===== src/rtl/nibble_pkg.sv =====
// -----------------------------------------------------------------------------
// nibble_pkg
// Shared definitions for the nibble packer: packer state encoding, nibble
// width, the largest supported word size and the word-counter width.
// No ports (package).
// -----------------------------------------------------------------------------
package nibble_pkg;

    localparam int NIBBLE_W    = 4;
    localparam int MAX_NIBBLES = 4;
    localparam int WORD_CNT_W  = 8;
    // Wide enough to hold a nibble count of 0..MAX_NIBBLES.
    localparam int COUNT_W     = 3;

    typedef enum logic [1:0] {
        EMPTY = 2'd0,
        FILL  = 2'd1,
        HOLD  = 2'd2
    } state_t;

endpackage


===== src/rtl/nibble_packer_if.sv =====
// -----------------------------------------------------------------------------
// nibble_packer_if
// Bundles the nibble packer's upstream handshake, flush request and downstream
// word handshake.
//   in_valid/in_data/in_ready : upstream nibble handshake
//   flush                     : request early emission of a partial word
//   out_valid/out_data/
//   out_count/out_ready       : downstream packed-word handshake
//   out_parity                : even parity of out_data (0 unless enabled)
//   word_cnt                  : words handed off, modulo 256
// Modports: master = traffic source/sink around the packer, slave = packer.
// -----------------------------------------------------------------------------
interface nibble_packer_if #(
    parameter int WORD_NIBBLES = 4
) ();
    import nibble_pkg::*;

    logic                             in_valid;
    logic [NIBBLE_W-1:0]              in_data;
    logic                             in_ready;
    logic                             flush;
    logic                             out_valid;
    logic [NIBBLE_W*WORD_NIBBLES-1:0] out_data;
    logic [COUNT_W-1:0]               out_count;
    logic                             out_ready;
    logic                             out_parity;
    logic [WORD_CNT_W-1:0]            word_cnt;

    modport master (
        output in_valid, in_data, flush, out_ready,
        input  in_ready, out_valid, out_data, out_count, out_parity, word_cnt
    );

    modport slave (
        input  in_valid, in_data, flush, out_ready,
        output in_ready, out_valid, out_data, out_count, out_parity, word_cnt
    );

endinterface


===== src/rtl/nibble_fill_ctr.sv =====
// -----------------------------------------------------------------------------
// nibble_fill_ctr
// Counts nibbles collected into the word under construction.
//   clk, rst : clock, synchronous active-high reset
//   i_clr    : clear the count (word emitted); wins over i_inc
//   i_inc    : one more nibble collected
//   o_fill   : current number of collected nibbles
//   o_last   : the next collected nibble completes the word
// -----------------------------------------------------------------------------
module nibble_fill_ctr
    import nibble_pkg::*;
#(
    parameter int WORD_NIBBLES = 4
) (
    input  logic               clk,
    input  logic               rst,
    input  logic               i_clr,
    input  logic               i_inc,
    output logic [COUNT_W-1:0] o_fill,
    output logic               o_last
);

    logic [COUNT_W-1:0] r_fill;

    always_ff @(posedge clk) begin
        if (rst || i_clr) begin
            r_fill <= '0;
        end else if (i_inc) begin
            r_fill <= r_fill + COUNT_W'(1);
        end
    end

    assign o_fill = r_fill;
    assign o_last = (r_fill == COUNT_W'(WORD_NIBBLES - 1));

endmodule


===== src/rtl/nibble_packer.sv =====
// -----------------------------------------------------------------------------
// nibble_packer
// Packs 4-bit nibbles LSB-first into words of WORD_NIBBLES nibbles. A word is
// emitted when full or when flush is requested with at least one nibble
// collected; it is held stable until the downstream accepts it.
//   clk, rst : clock, synchronous active-high reset
//   bus      : nibble_packer_if.slave (upstream, flush, downstream, word_cnt)
// Optional feature: define PACK_PARITY_EN to register even parity of out_data
// into out_parity; otherwise out_parity is tied to 0.
// -----------------------------------------------------------------------------
module nibble_packer
    import nibble_pkg::*;
#(
    parameter int WORD_NIBBLES = 4
) (
    input  logic            clk,
    input  logic            rst,
    nibble_packer_if.slave  bus
);

    localparam int WORD_W = NIBBLE_W * WORD_NIBBLES;

    state_t                r_state;
    state_t                w_state_nxt;
    logic [COUNT_W-1:0]    w_fill;
    logic                  w_last;
    logic                  w_hold;
    logic                  w_in_xfer;
    logic                  w_out_xfer;
    logic                  w_flush_eff;
    logic                  w_emit;
    logic [COUNT_W-1:0]    w_count_nxt;
    logic [WORD_W-1:0]     w_word;
    logic [WORD_W-1:0]     r_acc;
    logic [WORD_W-1:0]     r_out_data;
    logic [COUNT_W-1:0]    r_out_count;
    logic [WORD_CNT_W-1:0] r_word_cnt;

    assign w_hold       = (r_state == HOLD);
    assign bus.in_ready = !w_hold || bus.out_ready;
    assign w_in_xfer    = bus.in_valid && bus.in_ready;
    assign w_out_xfer   = w_hold && bus.out_ready;

    // A flush while a word is held is dropped, not deferred.
    assign w_flush_eff  = bus.flush && !w_hold;
    assign w_count_nxt  = w_fill + COUNT_W'(w_in_xfer);
    assign w_emit       = (w_in_xfer && w_last) ||
                          (w_flush_eff && ((w_fill != '0) || w_in_xfer));

    nibble_fill_ctr #(
        .WORD_NIBBLES (WORD_NIBBLES)
    ) u_fill_ctr (
        .clk    (clk),
        .rst    (rst),
        .i_clr  (w_emit),
        .i_inc  (w_in_xfer && !w_emit),
        .o_fill (w_fill),
        .o_last (w_last)
    );

    // Word as it stands after this cycle's nibble (if any) is slotted in at
    // the current fill position; r_acc keeps unfilled nibbles at zero.
    always_comb begin
        w_word = r_acc;
        if (w_in_xfer) begin
            for (int k = 0; k < WORD_NIBBLES; k++) begin
                if (w_fill == COUNT_W'(k)) begin
                    w_word[NIBBLE_W*k +: NIBBLE_W] = bus.in_data;
                end
            end
        end
    end

    always_ff @(posedge clk) begin
        if (rst) begin
            r_state <= EMPTY;
        end else begin
            r_state <= w_state_nxt;
        end
    end

    always_comb begin
        w_state_nxt = r_state;
        case (r_state)
            EMPTY, FILL: begin
                if (w_emit) begin
                    w_state_nxt = HOLD;
                end else if (w_count_nxt != '0) begin
                    w_state_nxt = FILL;
                end else begin
                    w_state_nxt = EMPTY;
                end
            end
            HOLD: begin
                // A nibble arriving with the hand-off starts the next word.
                if (!w_out_xfer || w_emit) begin
                    w_state_nxt = HOLD;
                end else if (w_count_nxt != '0) begin
                    w_state_nxt = FILL;
                end else begin
                    w_state_nxt = EMPTY;
                end
            end
            default: w_state_nxt = EMPTY;
        endcase
    end

    always_ff @(posedge clk) begin
        if (rst) begin
            r_acc       <= '0;
            r_out_data  <= '0;
            r_out_count <= '0;
            r_word_cnt  <= '0;
        end else begin
            if (w_out_xfer) begin
                r_word_cnt <= r_word_cnt + WORD_CNT_W'(1);
            end
            if (w_emit) begin
                r_out_data  <= w_word;
                r_out_count <= w_count_nxt;
                r_acc       <= '0;
            end else if (w_in_xfer) begin
                r_acc <= w_word;
            end
        end
    end

`ifdef PACK_PARITY_EN
    logic r_parity;

    always_ff @(posedge clk) begin
        if (rst) begin
            r_parity <= 1'b0;
        end else if (w_emit) begin
            r_parity <= ^w_word;
        end
    end

    assign bus.out_parity = r_parity;
`else
    assign bus.out_parity = 1'b0;
`endif

    assign bus.out_valid = w_hold;
    assign bus.out_data  = r_out_data;
    assign bus.out_count = r_out_count;
    assign bus.word_cnt  = r_word_cnt;

endmodule


===== src/flat_wrapper.sv =====
// flat-port wrapper written by rule: the top's interface ports become plain ports
module nibble_packer_flat import nibble_pkg::*;
#(
    parameter int WORD_NIBBLES = 4
)
  (clk, rst, bus_in_valid, bus_in_data, bus_flush, bus_out_ready, bus_in_ready, bus_out_valid, bus_out_data, bus_out_count, bus_out_parity, bus_word_cnt);
  nibble_packer_if #(.WORD_NIBBLES(WORD_NIBBLES)) bus_i ();
  input  logic clk;
  input  logic rst;
  input wire logic [$bits(bus_i.in_valid)-1:0] bus_in_valid;
  input wire logic [$bits(bus_i.in_data)-1:0] bus_in_data;
  input wire logic [$bits(bus_i.flush)-1:0] bus_flush;
  input wire logic [$bits(bus_i.out_ready)-1:0] bus_out_ready;
  output wire logic [$bits(bus_i.in_ready)-1:0] bus_in_ready;
  output wire logic [$bits(bus_i.out_valid)-1:0] bus_out_valid;
  output wire logic [$bits(bus_i.out_data)-1:0] bus_out_data;
  output wire logic [$bits(bus_i.out_count)-1:0] bus_out_count;
  output wire logic [$bits(bus_i.out_parity)-1:0] bus_out_parity;
  output wire logic [$bits(bus_i.word_cnt)-1:0] bus_word_cnt;
  assign bus_i.in_valid = bus_in_valid;
  assign bus_i.in_data = bus_in_data;
  assign bus_i.flush = bus_flush;
  assign bus_i.out_ready = bus_out_ready;
  assign bus_in_ready = bus_i.in_ready;
  assign bus_out_valid = bus_i.out_valid;
  assign bus_out_data = bus_i.out_data;
  assign bus_out_count = bus_i.out_count;
  assign bus_out_parity = bus_i.out_parity;
  assign bus_word_cnt = bus_i.word_cnt;
  nibble_packer #(.WORD_NIBBLES(WORD_NIBBLES)) u_core (.clk(clk), .rst(rst), .bus(bus_i));
endmodule

===== config.mk =====
export PLATFORM = ihp-sg13g2
export DESIGN_NAME = nibble_packer_flat
export DESIGN_NICKNAME = d
export VERILOG_FILES = /design/src/rtl/nibble_pkg.sv /design/src/rtl/nibble_packer_if.sv /design/src/rtl/nibble_fill_ctr.sv /design/src/rtl/nibble_packer.sv /design/src/flat_wrapper.sv
export SDC_FILE = /design/constraint.sdc
export NUM_CORES = 1
export LEC_CHECK = 0
export ABC_AREA = 1
export BUFFER_PORTS_ARGS = -buffer_cell sg13g2_buf_2
export CORE_MARGIN = 20
export CORE_UTILIZATION = 50
export CTS_BUF_LIST = sg13g2_buf_4
export DETAILED_ROUTE_END_ITERATION = 8
export PLACE_DENSITY = 0.83
export SLEW_MARGIN = 0
export SYNTH_ARGS = -nofsm -noshare
export SYNTH_HDL_FRONTEND = slang
export SYNTH_SLANG_ARGS = --single-unit

===== constraint.sdc =====
create_clock -name clk -period 3.05 [get_ports clk]
set_clock_uncertainty 0.1 [all_clocks]
set_input_delay 0.61 -clock clk [delete_from_list [all_inputs] [get_ports clk]]
set_output_delay 0.61 -clock clk [all_outputs]
set_load 0.05 [all_outputs]

=== After elaboration in Yosys (flattened, before gate mapping) ===
Index checks and enable logic that the tools add are counted.

* Register bits after elaboration: 48
* Latch bits: 0
* RAM bits: 0
* ROM bits: 0
* Input port bits: 9
* Output and inout port bits: 30
* Memories kept: 0

* $add $sub $neg: 3
* Multipliers: 0
* Divide/modulo/power cells: 0
* $lt $le $gt $ge: 0
* Eq/ne operators: 5
* Shifts and indexed selects: 0
* Mux-type cells: 9
* Bitwise logic cells: 0
* Reductions and logical operators: 20

{| class="wikitable"
|+ Operators by type and width
! operator !! count
|-
| $mux 16 || 1
|-
| $mux 4 || 4
|-
| $add 8x1->8 const B || 1
|-
| $eq 3x2->1 const B || 2
|-
| $logic_and 1x1->1 || 6
|-
| $reduce_bool 3->1 || 2
|-
| $logic_or 1x1->1 || 5
|-
| $mux 2 || 2
|-
| $pmux 2 s2 || 1
|-
| $reduce_or 2->1 || 2
|-
| $add 3x1->3 || 1
|-
| $add 3x1->3 const B || 1
|-
| $eq 3x1->1 const B || 1
|-
| $logic_not 1->1 || 3
|-
| $logic_not 3->1 || 1
|-
| $eq 2x1->1 const B || 1
|-
| $eq 2x2->1 const B || 1
|-
| $logic_not 2->1 || 1
|-
| $mux 1 || 1
|}

=== Depth between registers and ports, before layout ===
Gate-level depths: netlist of the first run.

* Word-level depth: 10
* Gate-level depth with buffers: 11

=== Modules after synthesis ===
From an unflattened synthesis of the first run, not the netlist that was laid out.

* Cell total of the unflattened synthesis: 244
* Area, all modules: 3971.7 sq um

{| class="wikitable"
|+ Modules (own cells, without submodules)
! module !! instances !! cells each !! area an instance (sq um) !! seq. area each (sq um)
|-
| nibble_packer || 1 || 225 || 3685.0 || 2204.5
|-
| nibble_fill_ctr || 1 || 19 || 286.7 || 147.0
|}

=== Worst setup path after synthesis of the first run ===
Ideal clock, no wire load.

* Path type: input port to flip-flop
* Start point: input port bus_out_ready
* End point: register u_core.r_acc[0]
* Arrival time: 1.488 ns
* Required time: 2.830 ns
* Setup slack: 1.343 ns
* Stages on the path: 8
* Cell sequence: inv_1 > nand2_2 > nand2_2 > a21oi_2 > nor2_2 > nand2_2 > buf_4 > nor2_2

* Longest elaborated chain between the ends: 6

{| class="wikitable"
|+ RTL lines
! element !! line !! RTL
|-
| start, declared || flat_wrapper.sv:13 || <nowiki>input wire logic [$bits(bus_i.out_ready)-1:0] bus_out_ready;</nowiki>
|-
| $logic_or 1x1->1 (*) || nibble_packer.sv:40 || <nowiki>assign bus.in_ready = !w_hold || bus.out_ready;</nowiki>
|-
| via bus_in_ready || flat_wrapper.sv:14 || <nowiki>output wire logic [$bits(bus_i.in_ready)-1:0] bus_in_ready;</nowiki>
|-
| $logic_and 1x1->1 (*) || nibble_packer.sv:41 || <nowiki>assign w_in_xfer = bus.in_valid && bus.in_ready;</nowiki>
|-
| $logic_or 1x1->1 || nibble_packer.sv:48 || <nowiki>(w_flush_eff && ((w_fill != '0) || w_in_xfer));</nowiki>
|-
| $logic_and 1x1->1 || nibble_packer.sv:48 ||
|-
| $logic_or 1x1->1 || nibble_packer.sv:47 || <nowiki>assign w_emit = (w_in_xfer && w_last) ||</nowiki>
|-
| $reduce_or 2->1 (no source line) || -- ||
|-
| end signal, assigned || nibble_packer.sv:123 || <nowiki>r_acc <= w_word;</nowiki>
|-
| end, declared || nibble_packer.sv:34 || <nowiki>logic [WORD_W-1:0] r_acc;</nowiki>
|}

The timed path passes the listed nets; every way through them passes the cells marked *.
A chain may end at the register's enable or synchronous reset.

=== Worst setup path after layout of the first run ===
* Start point: input port bus_out_ready
* End point: register u_core.r_out_data[0] (netlist: u_core.bus.out_data[0])

* Longest elaborated chain between the ends: 5

{| class="wikitable"
|+ RTL lines
! element !! line !! RTL
|-
| $logic_or 1x1->1 (*) || nibble_packer.sv:40 ||
|-
| $logic_and 1x1->1 (*) || nibble_packer.sv:41 ||
|-
| $logic_or 1x1->1 || nibble_packer.sv:48 ||
|-
| $logic_and 1x1->1 || nibble_packer.sv:48 ||
|-
| $logic_or 1x1->1 || nibble_packer.sv:47 ||
|-
| end signal, assigned || nibble_packer.sv:119 || <nowiki>r_out_data <= w_word;</nowiki>
|-
| end, declared || nibble_packer.sv:35 || <nowiki>logic [WORD_W-1:0] r_out_data;</nowiki>
|}

Every way passes the cells marked *; elsewhere a longest branch is shown, timed or not.

==> impl_metrics.csv, run 1 <==
group,metric,value,unit
run_status,status,"finished clean",
placed_design,dp_cells,346,
critical_path,critPathSlowestCell,"nand2_1",
power_and_ir_drop,p_comb_share,13.5,%
drt,drtAntennaViolNets,0,
power_and_ir_drop,p_int,1.06,mW
cts,clk_pin_slew,0.05,ns
synthesis,ys_seq_area_share,56.9,%
floorplan,taps,0,
power_and_ir_drop,clkPwrFrac,18.1,%
global_route,grt_pass1_vias,1845,
sta,report.final.slew_viol_count,0,
global_route,grt_max_degree,9,
cts,cts-htree-levels,3,
critical_path,path_buf_inv,3,
drt,drt_wl_total,7000,µm
drt,wl_per_cell,19.7,µm
sta,period_minus_slack,1.72,ns
placed_design,gp_congestion,0.477,
critical_path,end_kind,"register",
sta,setup_ws,1.33,ns
global_route,grt_util_all_layers,5.82,%
drt,num_vias,1822,
drt,drt_iter0_markers,104,
cts,cts-root-buf,"buf_4",
placed_design,portBuffers,37,
sta,finalSetupViolations,0,
synthesis,synth.top_cells.by_count,"51 x nand2_1, 48 x dfrbpq_1, 46 x nor2_1, 16 x inv_1, 13 x o21ai_1",
sta,slew_headroom,90.4,%
global_route,grt.busiest_layer,"Metal2",
power_and_ir_drop,peakVddDrop,2.17,mV
floorplan,rows,23,
cts,hold_buffers,0,
sta,finalCritPeriodShare,56.4,%
synthesis,synth_flop_cell,"dfrbpq_1",
layout,layoutNonFillerInstCount,355,
floorplan,fp.dieW,131,µm
cts,cts.sinks,48,
critical_path,crit_arrival,1.72,ns
layout,syn_to_final_growth,19.8,%
drt,detail_route.first_pass.iterations,4,
placed_design,preCtsSetupSlack,1.09,ns
sta,max_freq,582,MHz
global_route,metal2_usage,15.9,%
synthesis,netlist_area,4130,µm²
sta,setup_tns,0,ns
critical_path,crit_fanout,6,
synthesis,syn_inst,259,
synthesis,ys.warnings.count,1,
placed_design,dp_hpwl,5480,µm
cts,post_cts_resize_count,0,
power_and_ir_drop,power_leakage,197,nW
drt,drc,0,
global_route,grt_pass1_wl,11200,µm
layout,nNetsFinal,366,
synthesis,ys_ff_latch,48,
floorplan,dieArea,17100,µm²
cts,cts.path.max_buffers,2,
cts,cts_tree,"built",
layout,finalInstanceArea,4950,µm²
drt,vias_per_cell,5.13,
sta,worst_pin_slew,0.241,ns
critical_path,crit_path_start_kind,"primary input",
floorplan,die_h,131,µm
layout,utilization,62.7,%
critical_path,crit_family,"simple AND/OR/NAND/NOR gates",
layout,nFillCells,453,
placed_design,placed_area,4820,µm²
critical_path,cp_slowest_stage_delay,0.20,ns
sta,drv_fanout,0,
synthesis,synth_most_common_cell,"nand2_1",
global_route,use_metal3,8.37,%
synthesis,synth_area_per_cell,15.9,µm²
cts,cts_setup_buffers,0,
run,maxCapViolations,0,
layout,drive_gt1_share,18.9,%
power_and_ir_drop,power,1.33,mW
power_and_ir_drop,p_seq_share,68.4,%
global_route,grt-ovfl-total,0,
critical_path,crit_type,"primary input to register",
cts,insertion_delay,0.23,ns
floorplan,ios,39,
global_route,antenna_found_initial,0,
layout,num_antenna_cells,0,
sta,finalHoldViolCount,0,
power_and_ir_drop,p_sw_share,20.1,%
critical_path,required,3.05,ns
synthesis,synth_area_leader_cell,"dfrbpq_1",
cts,cts_made_buffers,9,
power_and_ir_drop,p_per_area,269,nW/µm²
power_and_ir_drop,switching_power,267,µW
critical_path,path_cells,"buf_2 > inv_1 > nand2_2 > nand2_2 > nor2_1 > nand2_1 > nand2_1 > buf_1 > nor2_1 > nor3_1",
sta,holdWs,0.214,ns
global_route,grt_util_metal4,0,%
synthesis,synth.distinct_cells,26,
floorplan,initial_core_util,52.4,%
synthesis,netlist.area_leader.share,56.9,%
synthesis,synthTopCellsByArea,"dfrbpq_1 57%, nand2_1 9.0%, nor2_1 8.1%, o21ai_1 2.9%, nand3_1 2.6%",
sta,rsz0062_at_grt,"false",
worst_hold_path,holdCritPathClass,"register to register",
floorplan,core-area,7890,µm²
==> final cells by class <==
type	instances	area [µm²]	share of cell area (%)
multi-input cells	185	1610	32.5
tie cells	49	356	7.19
repair buffers	47	408	8.25
inverters	17	94.3	1.91
clock buffers	9	131	2.64
flip-flops and latches	48	2350	47.5
==> power by group through the flow <==
stage | combinational [mW] | sequential, mW | clock (mW)
floorplan | 0.0909 | 0.959 | 0
global placement | 0.177 | 0.919 | 0
detailed placement | 0.179 | 0.920 | 0
CTS | 0.180 | 0.909 | 0.250
global route | 0.197 | 0.910 | 0.274
finish | 0.179 | 0.909 | 0.241
==> layout by cell type, fill, tap and decap left out, drive strengths merged <==
cell     n
a21oi   12
and2     1
buf     56
dfrbpq  48
inv     17
nand2   55
nand2b   5
nand3   12
nand3b   8
nand4    1
nor2    52
nor2b   15
nor3     8
nor4     1
o21ai   13
tiehi   48
tielo    1
xnor2    2
==> worst register-to-register path, stage by stage (launching register included) <==
cell and delay [ns]:
dfrbpq_1 0.22, inv_2 0.04, nor2_2 0.11, a21oi_2 0.13, nand2b_1 0.09, nor2_2 0.08
nor2_2 0.14, buf_1 0.18, buf_1 0.22, nor2_1 0.08, nor2_1 0.06
==> cells by family after synthesis <==
group	Yosys count	synth area share, %
AO/OA/AOI/OAI	25	5.76
XOR/XNOR	2	0.703
buffers and inverters	24	3.78
flip-flops	48	56.9
other	2	0.351
AND/OR/NAND/NOR	158	32.5
==> flip-flops by register name, summed over array words and instances, names as in the netlist <==
register                  flops
u_core.bus.out_count          3
u_core.bus.out_data          16
u_core.bus.word_cnt           8
u_core.r_acc                 16
u_core.r_state                2
u_core.u_fill_ctr.o_fill      3
==> metal layers <==
layer / vias to the layer above / wire length [µm]
Metal5: - / 0
Metal4: 0 / 88
Metal3: 25 / 2890
Metal2: 794 / 4020
Metal1: 1003 / -
==> final timing paths <==
check	cells past startpoint	end	slack [ns]	startpoint
hold / removal	2	u_core.bus.out_count[1]	0.21	u_core.bus.out_count[1]
setup / recovery	10	u_core.bus.out_data[0]	1.33	bus_out_ready
setup reg to reg	10	u_core.bus.out_data[12]	1.46	u_core.r_state[1]
hold reg to reg	2	u_core.bus.out_count[1]	0.21	u_core.bus.out_count[1]
Power figures use the tool's default switching activity.
==> run 2, diff against run 1 <==
ABC_AREA = 0   (was 1)
PLACE_DENSITY = 0.86   (was 0.83)
clock period = 1.5 ns   (was 3.05 ns; I/O delays follow)
==> impl_metrics.csv, run 2 <==
group,metric,value,unit
run_status,status,"finished clean",
placed_design,preCtsSetupSlack,0.0279,ns
synthesis,synthTopCellsByArea,"dfrbpq_1 58%, a21oi_1 6.7%, mux2_1 5.4%, o21ai_1 5.2%, nor2b_1 4.3%",
drt,drtAntennaViolNets,0,
synthesis,ys_ff_latch,48,
sta,finalSetupViolations,0,
synthesis,ys.warnings.count,1,
synthesis,ys_seq_area_share,58.1,%
sta,rsz0062_at_grt,"false",
critical_path,critPathSlowestCell,"dfrbpq_1",
critical_path,critical_path.reg2reg.endpoint,"u_core.bus.out_data[7]",
synthesis,synth_xor_area_share,3.23,%
synthesis,netlist.area_leader.share,58.1,%
synthesis,synth.top_cells.by_count,"48 x dfrbpq_1, 30 x a21oi_1, 23 x o21ai_1, 21 x inv_1, 19 x nor2b_1",
power_and_ir_drop,clkPwrFrac,18.1,%
floorplan,die_h,130,µm
worst_hold_path,hold_depth,2,
sta,drv_fanout,0,
power_and_ir_drop,power,2.66,mW
cts,clk_pin_slew,0.04,ns
cts,insertion_delay,0.23,ns
critical_path,path_buf_inv,3,
critical_path,crit_path_start_kind,"register",
cts,cts.path.max_buffers,2,
critical_path,rr_worst_depth,8,
synthesis,netlist_area,4050,µm²
drt,drt_wl_total,6780,µm
run,maxCapViolations,0,
global_route,grt_util_all_layers,5.75,%
cts,cts_setup_buffers,0,
synthesis,synth_area_leader_cell,"dfrbpq_1",
placed_design,portBuffers,37,
cts,cts.sinks,48,
global_route,antenna_found_initial,0,
critical_path,r2r_start,"u_core.r_state[0]",
floorplan,taps,0,
critical_path,cp_common_cell,"buf_1",
synthesis,synth-simple-area-share,14.5,%
critical_path,crit_family,"buffers and inverters",
synthesis,synth_most_common_cell,"dfrbpq_1",
critical_path,crit_type,"register to register",
layout,syn_to_final_growth,20.9,%
critical_path,path_cells,"nand2b_2 > buf_1 > nand3_1 > a22oi_1 > buf_2 > buf_1 > o21ai_1 > a21oi_1",
drt,detail_route.first_pass.iterations,4,
placed_design,dp_hpwl,5390,µm
floorplan,initial_core_util,51.9,%
floorplan,fp.dieW,130,µm
placed_design,gp_congestion,0.492,
critical_path,required,1.51,ns
cts,cts_tree,"built",
floorplan,core-area,7800,µm²
synthesis,synthMuxAreaShare,5.38,%
power_and_ir_drop,peakVddDrop,3.76,mV
critical_path,rrSetupSlack,0.14,ns
sta,worst_pin_slew,0.235,ns
cts,hold_buffers,0,
synthesis,synth_area_per_cell,17.9,µm²
drt,wl_per_cell,20.7,µm
power_and_ir_drop,p_seq_share,69.3,%
drt,num_vias,1696,
critical_path,crit_fanout,7,
power_and_ir_drop,p_int,2.16,mW
sta,max_freq,736,MHz
layout,drive_gt1_share,17.1,%
cts,cts-htree-levels,3,
floorplan,rows,23,
global_route,grt_pass1_vias,1686,
power_and_ir_drop,switching_power,505,µW
critical_path,crit_arrival,1.37,ns
power_and_ir_drop,p_sw_share,19.0,%
sta,setup_tns,0,ns
global_route,grt_pass1_wl,10700,µm
synthesis,syn_inst,226,
layout,num_antenna_cells,0,
worst_hold_path,hold-path-endpoint,"u_core.bus.out_count[2]",
sta,slew_headroom,90.6,%
sta,holdWs,0.132,ns
floorplan,ios,39,
worst_hold_path,holdCritPathClass,"primary input to register",
synthesis,synth_compound_area_share,12.9,%
power_and_ir_drop,p_per_area,544,nW/µm²
worst_hold_path,min_from,"rst",
drt,drt_iter0_markers,91,
critical_path,end_kind,"register",
layout,utilization,62.7,%
power_and_ir_drop,p_comb_share,12.6,%
sta,period_minus_slack,1.36,ns
synthesis,synth.distinct_cells,31,
floorplan,dieArea,16900,µm²
cts,cts-root-buf,"buf_4",
sta,finalHoldViolCount,0,
sta,report.final.slew_viol_count,0,
sta,finalCritPeriodShare,90.6,%
synthesis,synth_comb_area_leader,"simple AND/OR/NAND/NOR gates",
cts,cts_made_buffers,9,
global_route,grt_max_degree,9,
cts,post_cts_resize_count,0,
layout,layout_common_cells,"48 x dfrbpq_1, 48 x tiehi, 43 x buf_2, 30 x a21oi_1, 23 x o21ai_1",
synthesis,synth_flop_cell,"dfrbpq_1",
global_route,grt-ovfl-total,0,
drt,drc,0,
layout,nNetsFinal,338,
drt,vias_per_cell,5.19,
critical_path,cp_slowest_stage_delay,0.19,ns
power_and_ir_drop,power_leakage,197,nW
sta,setup_ws,0.142,ns
-- run 2: cell count changes in the layout (fill, tap and decap cells not counted), sizes merged, moves of 4 or more --
cell    delta
a21oi     +18
buf        +8
inv        +5
mux2      +12
nand2     -47
nand3      -9
nand3b     -7
nor2      -36
nor2b      +4
o21ai     +10
xor2       +6
-- run 2: metrics by stage --
step	cells	instance area (µm²)
2_1_floorplan	273	4390
3_3_place_gp	318	4760
3_5_place_dp	318	4760
4_1_cts	327	4900
5_1_grt	327	4900
6_report	327	4900
-- run 2: cell type report --
type	instances	area (µm²)
Inverter	22	125
Fill cell	432	2910
Timing Repair Buffer	55	477
Multi-Input combinational cell	144	1460
Sequential cell	48	2350
Tie cell	49	356
Clock buffer	9	131
-- run 2: cell families after synthesis --
group                  count (synthesis)
AND/OR/NAND/NOR                       67
AO/OA/AOI/OAI                         56
flip-flops                            48
buffers and inverters                 32
multiplexers                          12
XOR/XNOR                               9
other                                  2
-- run 2: worst register-to-register path: stages (launching register included) --
cell      delay [ns]
dfrbpq_1        0.19
nand2b_2        0.11
buf_1           0.12
nand3_1         0.11
a22oi_1         0.14
buf_2           0.15
buf_1           0.14
o21ai_1         0.08
a21oi_1         0.08
-- run 2: power by group through the flow --
stage,logic (mW),clock network [mW],registers [mW]
6_report,0.336,0.482,1.84
5_1_grt,0.365,0.545,1.85
4_1_cts,0.338,0.498,1.84
3_5_place_dp,0.336,0,1.87
3_3_place_gp,0.329,0,1.86
2_1_floorplan,0.173,0,1.94
-- run 2: routing by layer --
| layer | vias up | routed length [µm] | track usage [%] |
|---|---|---|---|
| Metal1 | 944 | - | - |
| Metal2 | 719 | 3850 | 15.7 |
| Metal3 | 33 | 2800 | 8.29 |
| Metal4 | 0 | 133 | 0 |
| Metal5 | - | 0 | 0 |
-- run 2: worst max path at each step --
| stage | endpoint | depth (start not counted) | start |
|---|---|---|---|
| global placement | u_core.bus.out_data[7] | 8 | bus_in_valid |
| floorplan | u_core.r_acc[10] | 8 | u_core.r_state[0] |
| finish | u_core.bus.out_data[7] | 8 | u_core.r_state[0] |
| detailed placement | u_core.bus.out_data[7] | 8 | bus_in_valid |
| CTS | u_core.bus.out_data[7] | 8 | u_core.r_state[0] |
| global route | u_core.bus.out_data[7] | 8 | u_core.r_state[0] |
==> run 3, diff against run 2 <==
SYNTH_HIERARCHICAL = 1   (was default)
==> impl_metrics.csv, run 3 <==
group,metric,value,unit
layout,num_antenna_cells,0,
power_and_ir_drop,p_comb_share,8.0,%
sta,setup_ws,0.110,ns
critical_path,crit_fanout,8,
cts,insertion_delay,0.23,ns
worst_hold_path,holdCritPathClass,"primary input to register",
cts,cts.sinks,48,
power_and_ir_drop,p_per_area,504,nW/µm²
synthesis,netlist.area_leader.share,57.2,%
floorplan,ios,39,
sta,max_freq,719,MHz
drt,wl_per_cell,20.5,µm
critical_path,required,1.49,ns
layout,nNetsFinal,332,
synthesis,synth_area_per_cell,18.4,µm²
drt,drc,0,
cts,cts.path.max_buffers,2,
synthesis,netlist_area,4110,µm²
critical_path,path_cells,"or4_2 > a221oi_1 > buf_2 > buf_1 > nand2_1 > o21ai_1",
critical_path,r2r_start,"u_core/u_fill_ctr/o_fill[1]",
worst_hold_path,hold-path-endpoint,"u_core/r_state[1]",
synthesis,synth_area_leader_cell,"dfrbpq_1",
power_and_ir_drop,p_int,2.06,mW
power_and_ir_drop,peakVddDrop,4.26,mV
layout,nFillCells,402,
sta,slew_headroom,90.4,%
floorplan,initial_core_util,52.4,%
global_route,antenna_found_initial,0,
synthesis,synth_flop_cell,"dfrbpq_1",
worst_hold_path,min_from,"rst",
layout,drive_gt1_share,19.0,%
sta,worst_pin_slew,0.241,ns
global_route,grt-ovfl-total,0,
drt,vias_per_cell,5.10,
layout,layout_common_cells,"48 x dfrbpq_1, 48 x tiehi, 39 x buf_2, 25 x o21ai_1, 23 x inv_1",
global_route,grt_max_degree,9,
power_and_ir_drop,clkPwrFrac,19.5,%
synthesis,ys_seq_area_share,57.2,%
critical_path,critPathSlowestCell,"or4_2",
layout,finalInstanceArea,4880,µm²
layout,multi_input_area,1450,µm²
synthesis,syn_inst,223,
sta,rsz0062_at_grt,"false",
placed_design,dp_hpwl,5290,µm
synthesis,synth.distinct_cells,34,
critical_path,crit_arrival,1.38,ns
power_and_ir_drop,p_sw_share,16.2,%
critical_path,crit_family,"simple AND/OR/NAND/NOR gates",
critical_path,rrSetupSlack,0.11,ns
cts,cts-root-buf,"buf_4",
global_route,grt_util_all_layers,5.56,%
cts,cts-htree-levels,3,
synthesis,synth_most_common_cell,"dfrbpq_1",
sta,finalHoldViolCount,0,
sta,setup_tns,0,ns
synthesis,ys_ff_latch,48,
critical_path,critical_path.reg2reg.endpoint,"u_core/bus.out_data[7]",
cts,cts_setup_buffers,0,
critical_path,path_buf_inv,2,
floorplan,fp.dieW,131,µm
cts,cts_made_buffers,9,
sta,report.final.slew_viol_count,0,
placed_design,preCtsSetupSlack,0.0736,ns
sta,period_minus_slack,1.39,ns
drt,dr_wl_metal4,95,µm
run,maxCapViolations,0,
drt,drtAntennaViolNets,0,
sta,finalCritPeriodShare,92.7,%
placed_design,gp_congestion,0.500,
synthesis,synth.top_cells.by_count,"48 x dfrbpq_1, 25 x o21ai_1, 23 x inv_1, 22 x nand2_1, 16 x nor2b_1",
cts,hold_buffers,0,
critical_path,crit_path_start_kind,"register",
synthesis,synthTopCellsByArea,"dfrbpq_1 57%, o21ai_1 5.5%, nand2_1 3.9%, nor2b_1 3.5%, inv_1 3.0%",
critical_path,rr_worst_depth,6,
drt,num_vias,1636,
cts,clk_pin_slew,0.05,ns
layout,utilization,62.2,%
global_route,grt_pass1_vias,1730,
run_status,status,"finished clean",
sta,holdWs,0.150,ns
drt,drt_wl_total,6580,µm
placed_design,portBuffers,37,
global_route,grt_pass1_wl,10600,µm
critical_path,end_kind,"register",
power_and_ir_drop,switching_power,397,µW
cts,cts_tree,"built",
critical_path,cp_slowest_stage_delay,0.29,ns
floorplan,taps,0,
floorplan,dieArea,17100,µm²
layout,syn_to_final_growth,18.7,%
floorplan,core-area,7850,µm²
power_and_ir_drop,p_seq_share,72.5,%
drt,wl_metal2,3730,µm
drt,drt_iter0_markers,57,
layout,ff_latch_area,2350,µm²
floorplan,rows,23,
power_and_ir_drop,power_leakage,208,nW
sta,finalSetupViolations,0,
placed_design,placed_area,4750,µm²
drt,route.metal3.wl,2760,µm
synthesis,ys.warnings.count,5,
worst_hold_path,hold_depth,2,
sta,drv_fanout,0,
critical_path,crit_type,"register to register",
drt,detail_route.first_pass.iterations,4,
floorplan,die_h,131,µm
==> run 3: changes by cell type after synthesis, sizes merged, moves of 3 or more <==
| cell | delta |
|---|---|
| a21oi | -22 |
| nand2 | +16 |
| nor2 | -7 |
| nor2b | -3 |
| xnor2 | +3 |
==> run 3: kinds of logic after synthesis <==
| logic type | count (synthesis) | synth area share, % |
|---|---|---|
| AND/OR/NAND/NOR | 78 | 17.2 |
| flip-flops | 48 | 57.2 |
| AO/OA/AOI/OAI | 35 | 7.99 |
| buffers and inverters | 34 | 6.93 |
| XOR/XNOR | 13 | 4.59 |
| multiplexers | 12 | 5.56 |
| other | 3 | 0.530 |
==> run 3: power groups by stage <==
stage                     clock, mW  sequential, mW  combinational (mW)
after global routing          0.541            1.78               0.215
final                         0.478            1.78               0.196
after floorplan                   0            1.83               0.130
after global placement            0            1.80               0.190
after CTS                     0.496            1.78               0.194
after detailed placement          0            1.80               0.194
==> run 3: worst max path at each step <==
stage	cells past startpoint	slack, ns	end	start
after floorplan	8	0.09	u_core/bus.out_data[11]	u_core/r_state[0]
after global placement	7	0.12	u_core/bus.out_data[2]	bus_in_valid
after detailed placement	7	0.07	u_core/bus.out_data[7]	bus_in_valid
after CTS	6	0.12	u_core/bus.out_data[7]	u_core/u_fill_ctr/o_fill[1]
after global routing	6	0.01	u_core/bus.out_data[7]	u_core/u_fill_ctr/o_fill[1]
final	6	0.11	u_core/bus.out_data[7]	u_core/u_fill_ctr/o_fill[1]
==> run 3: final cells by class <==
| type | count | area share, % |
|---|---|---|
| Timing Repair Buffer | 53 | 9.33 |
| Inverter | 24 | 2.71 |
| Multi-Input combinational cell | 138 | 29.8 |
| Tie cell | 49 | 7.29 |
| Clock buffer | 9 | 2.68 |
| Sequential cell | 48 | 48.2 |
==> run 3: repair_timing <==
| item | in CTS | in global routing |
|---|---|---|
| endpoints found under the setup margin | 0 | 1 |
| resized for setup | 0 | 1 |
| endpoints found under the hold margin | 0 | 0 |
==> run 3: stage by stage <==
stage,power (mW),std cells
after floorplan,1.96,269
after global placement,1.99,312
after detailed placement,2.00,312
after CTS,2.47,321
after global routing,2.54,321
final,2.46,321
==> run 3: metal layers <==
layer	share of wire [%]	global-route usage (%)
Metal2	57	15.0
Metal3	42	8.09
Metal4	1.4	0
Metal5	0	0
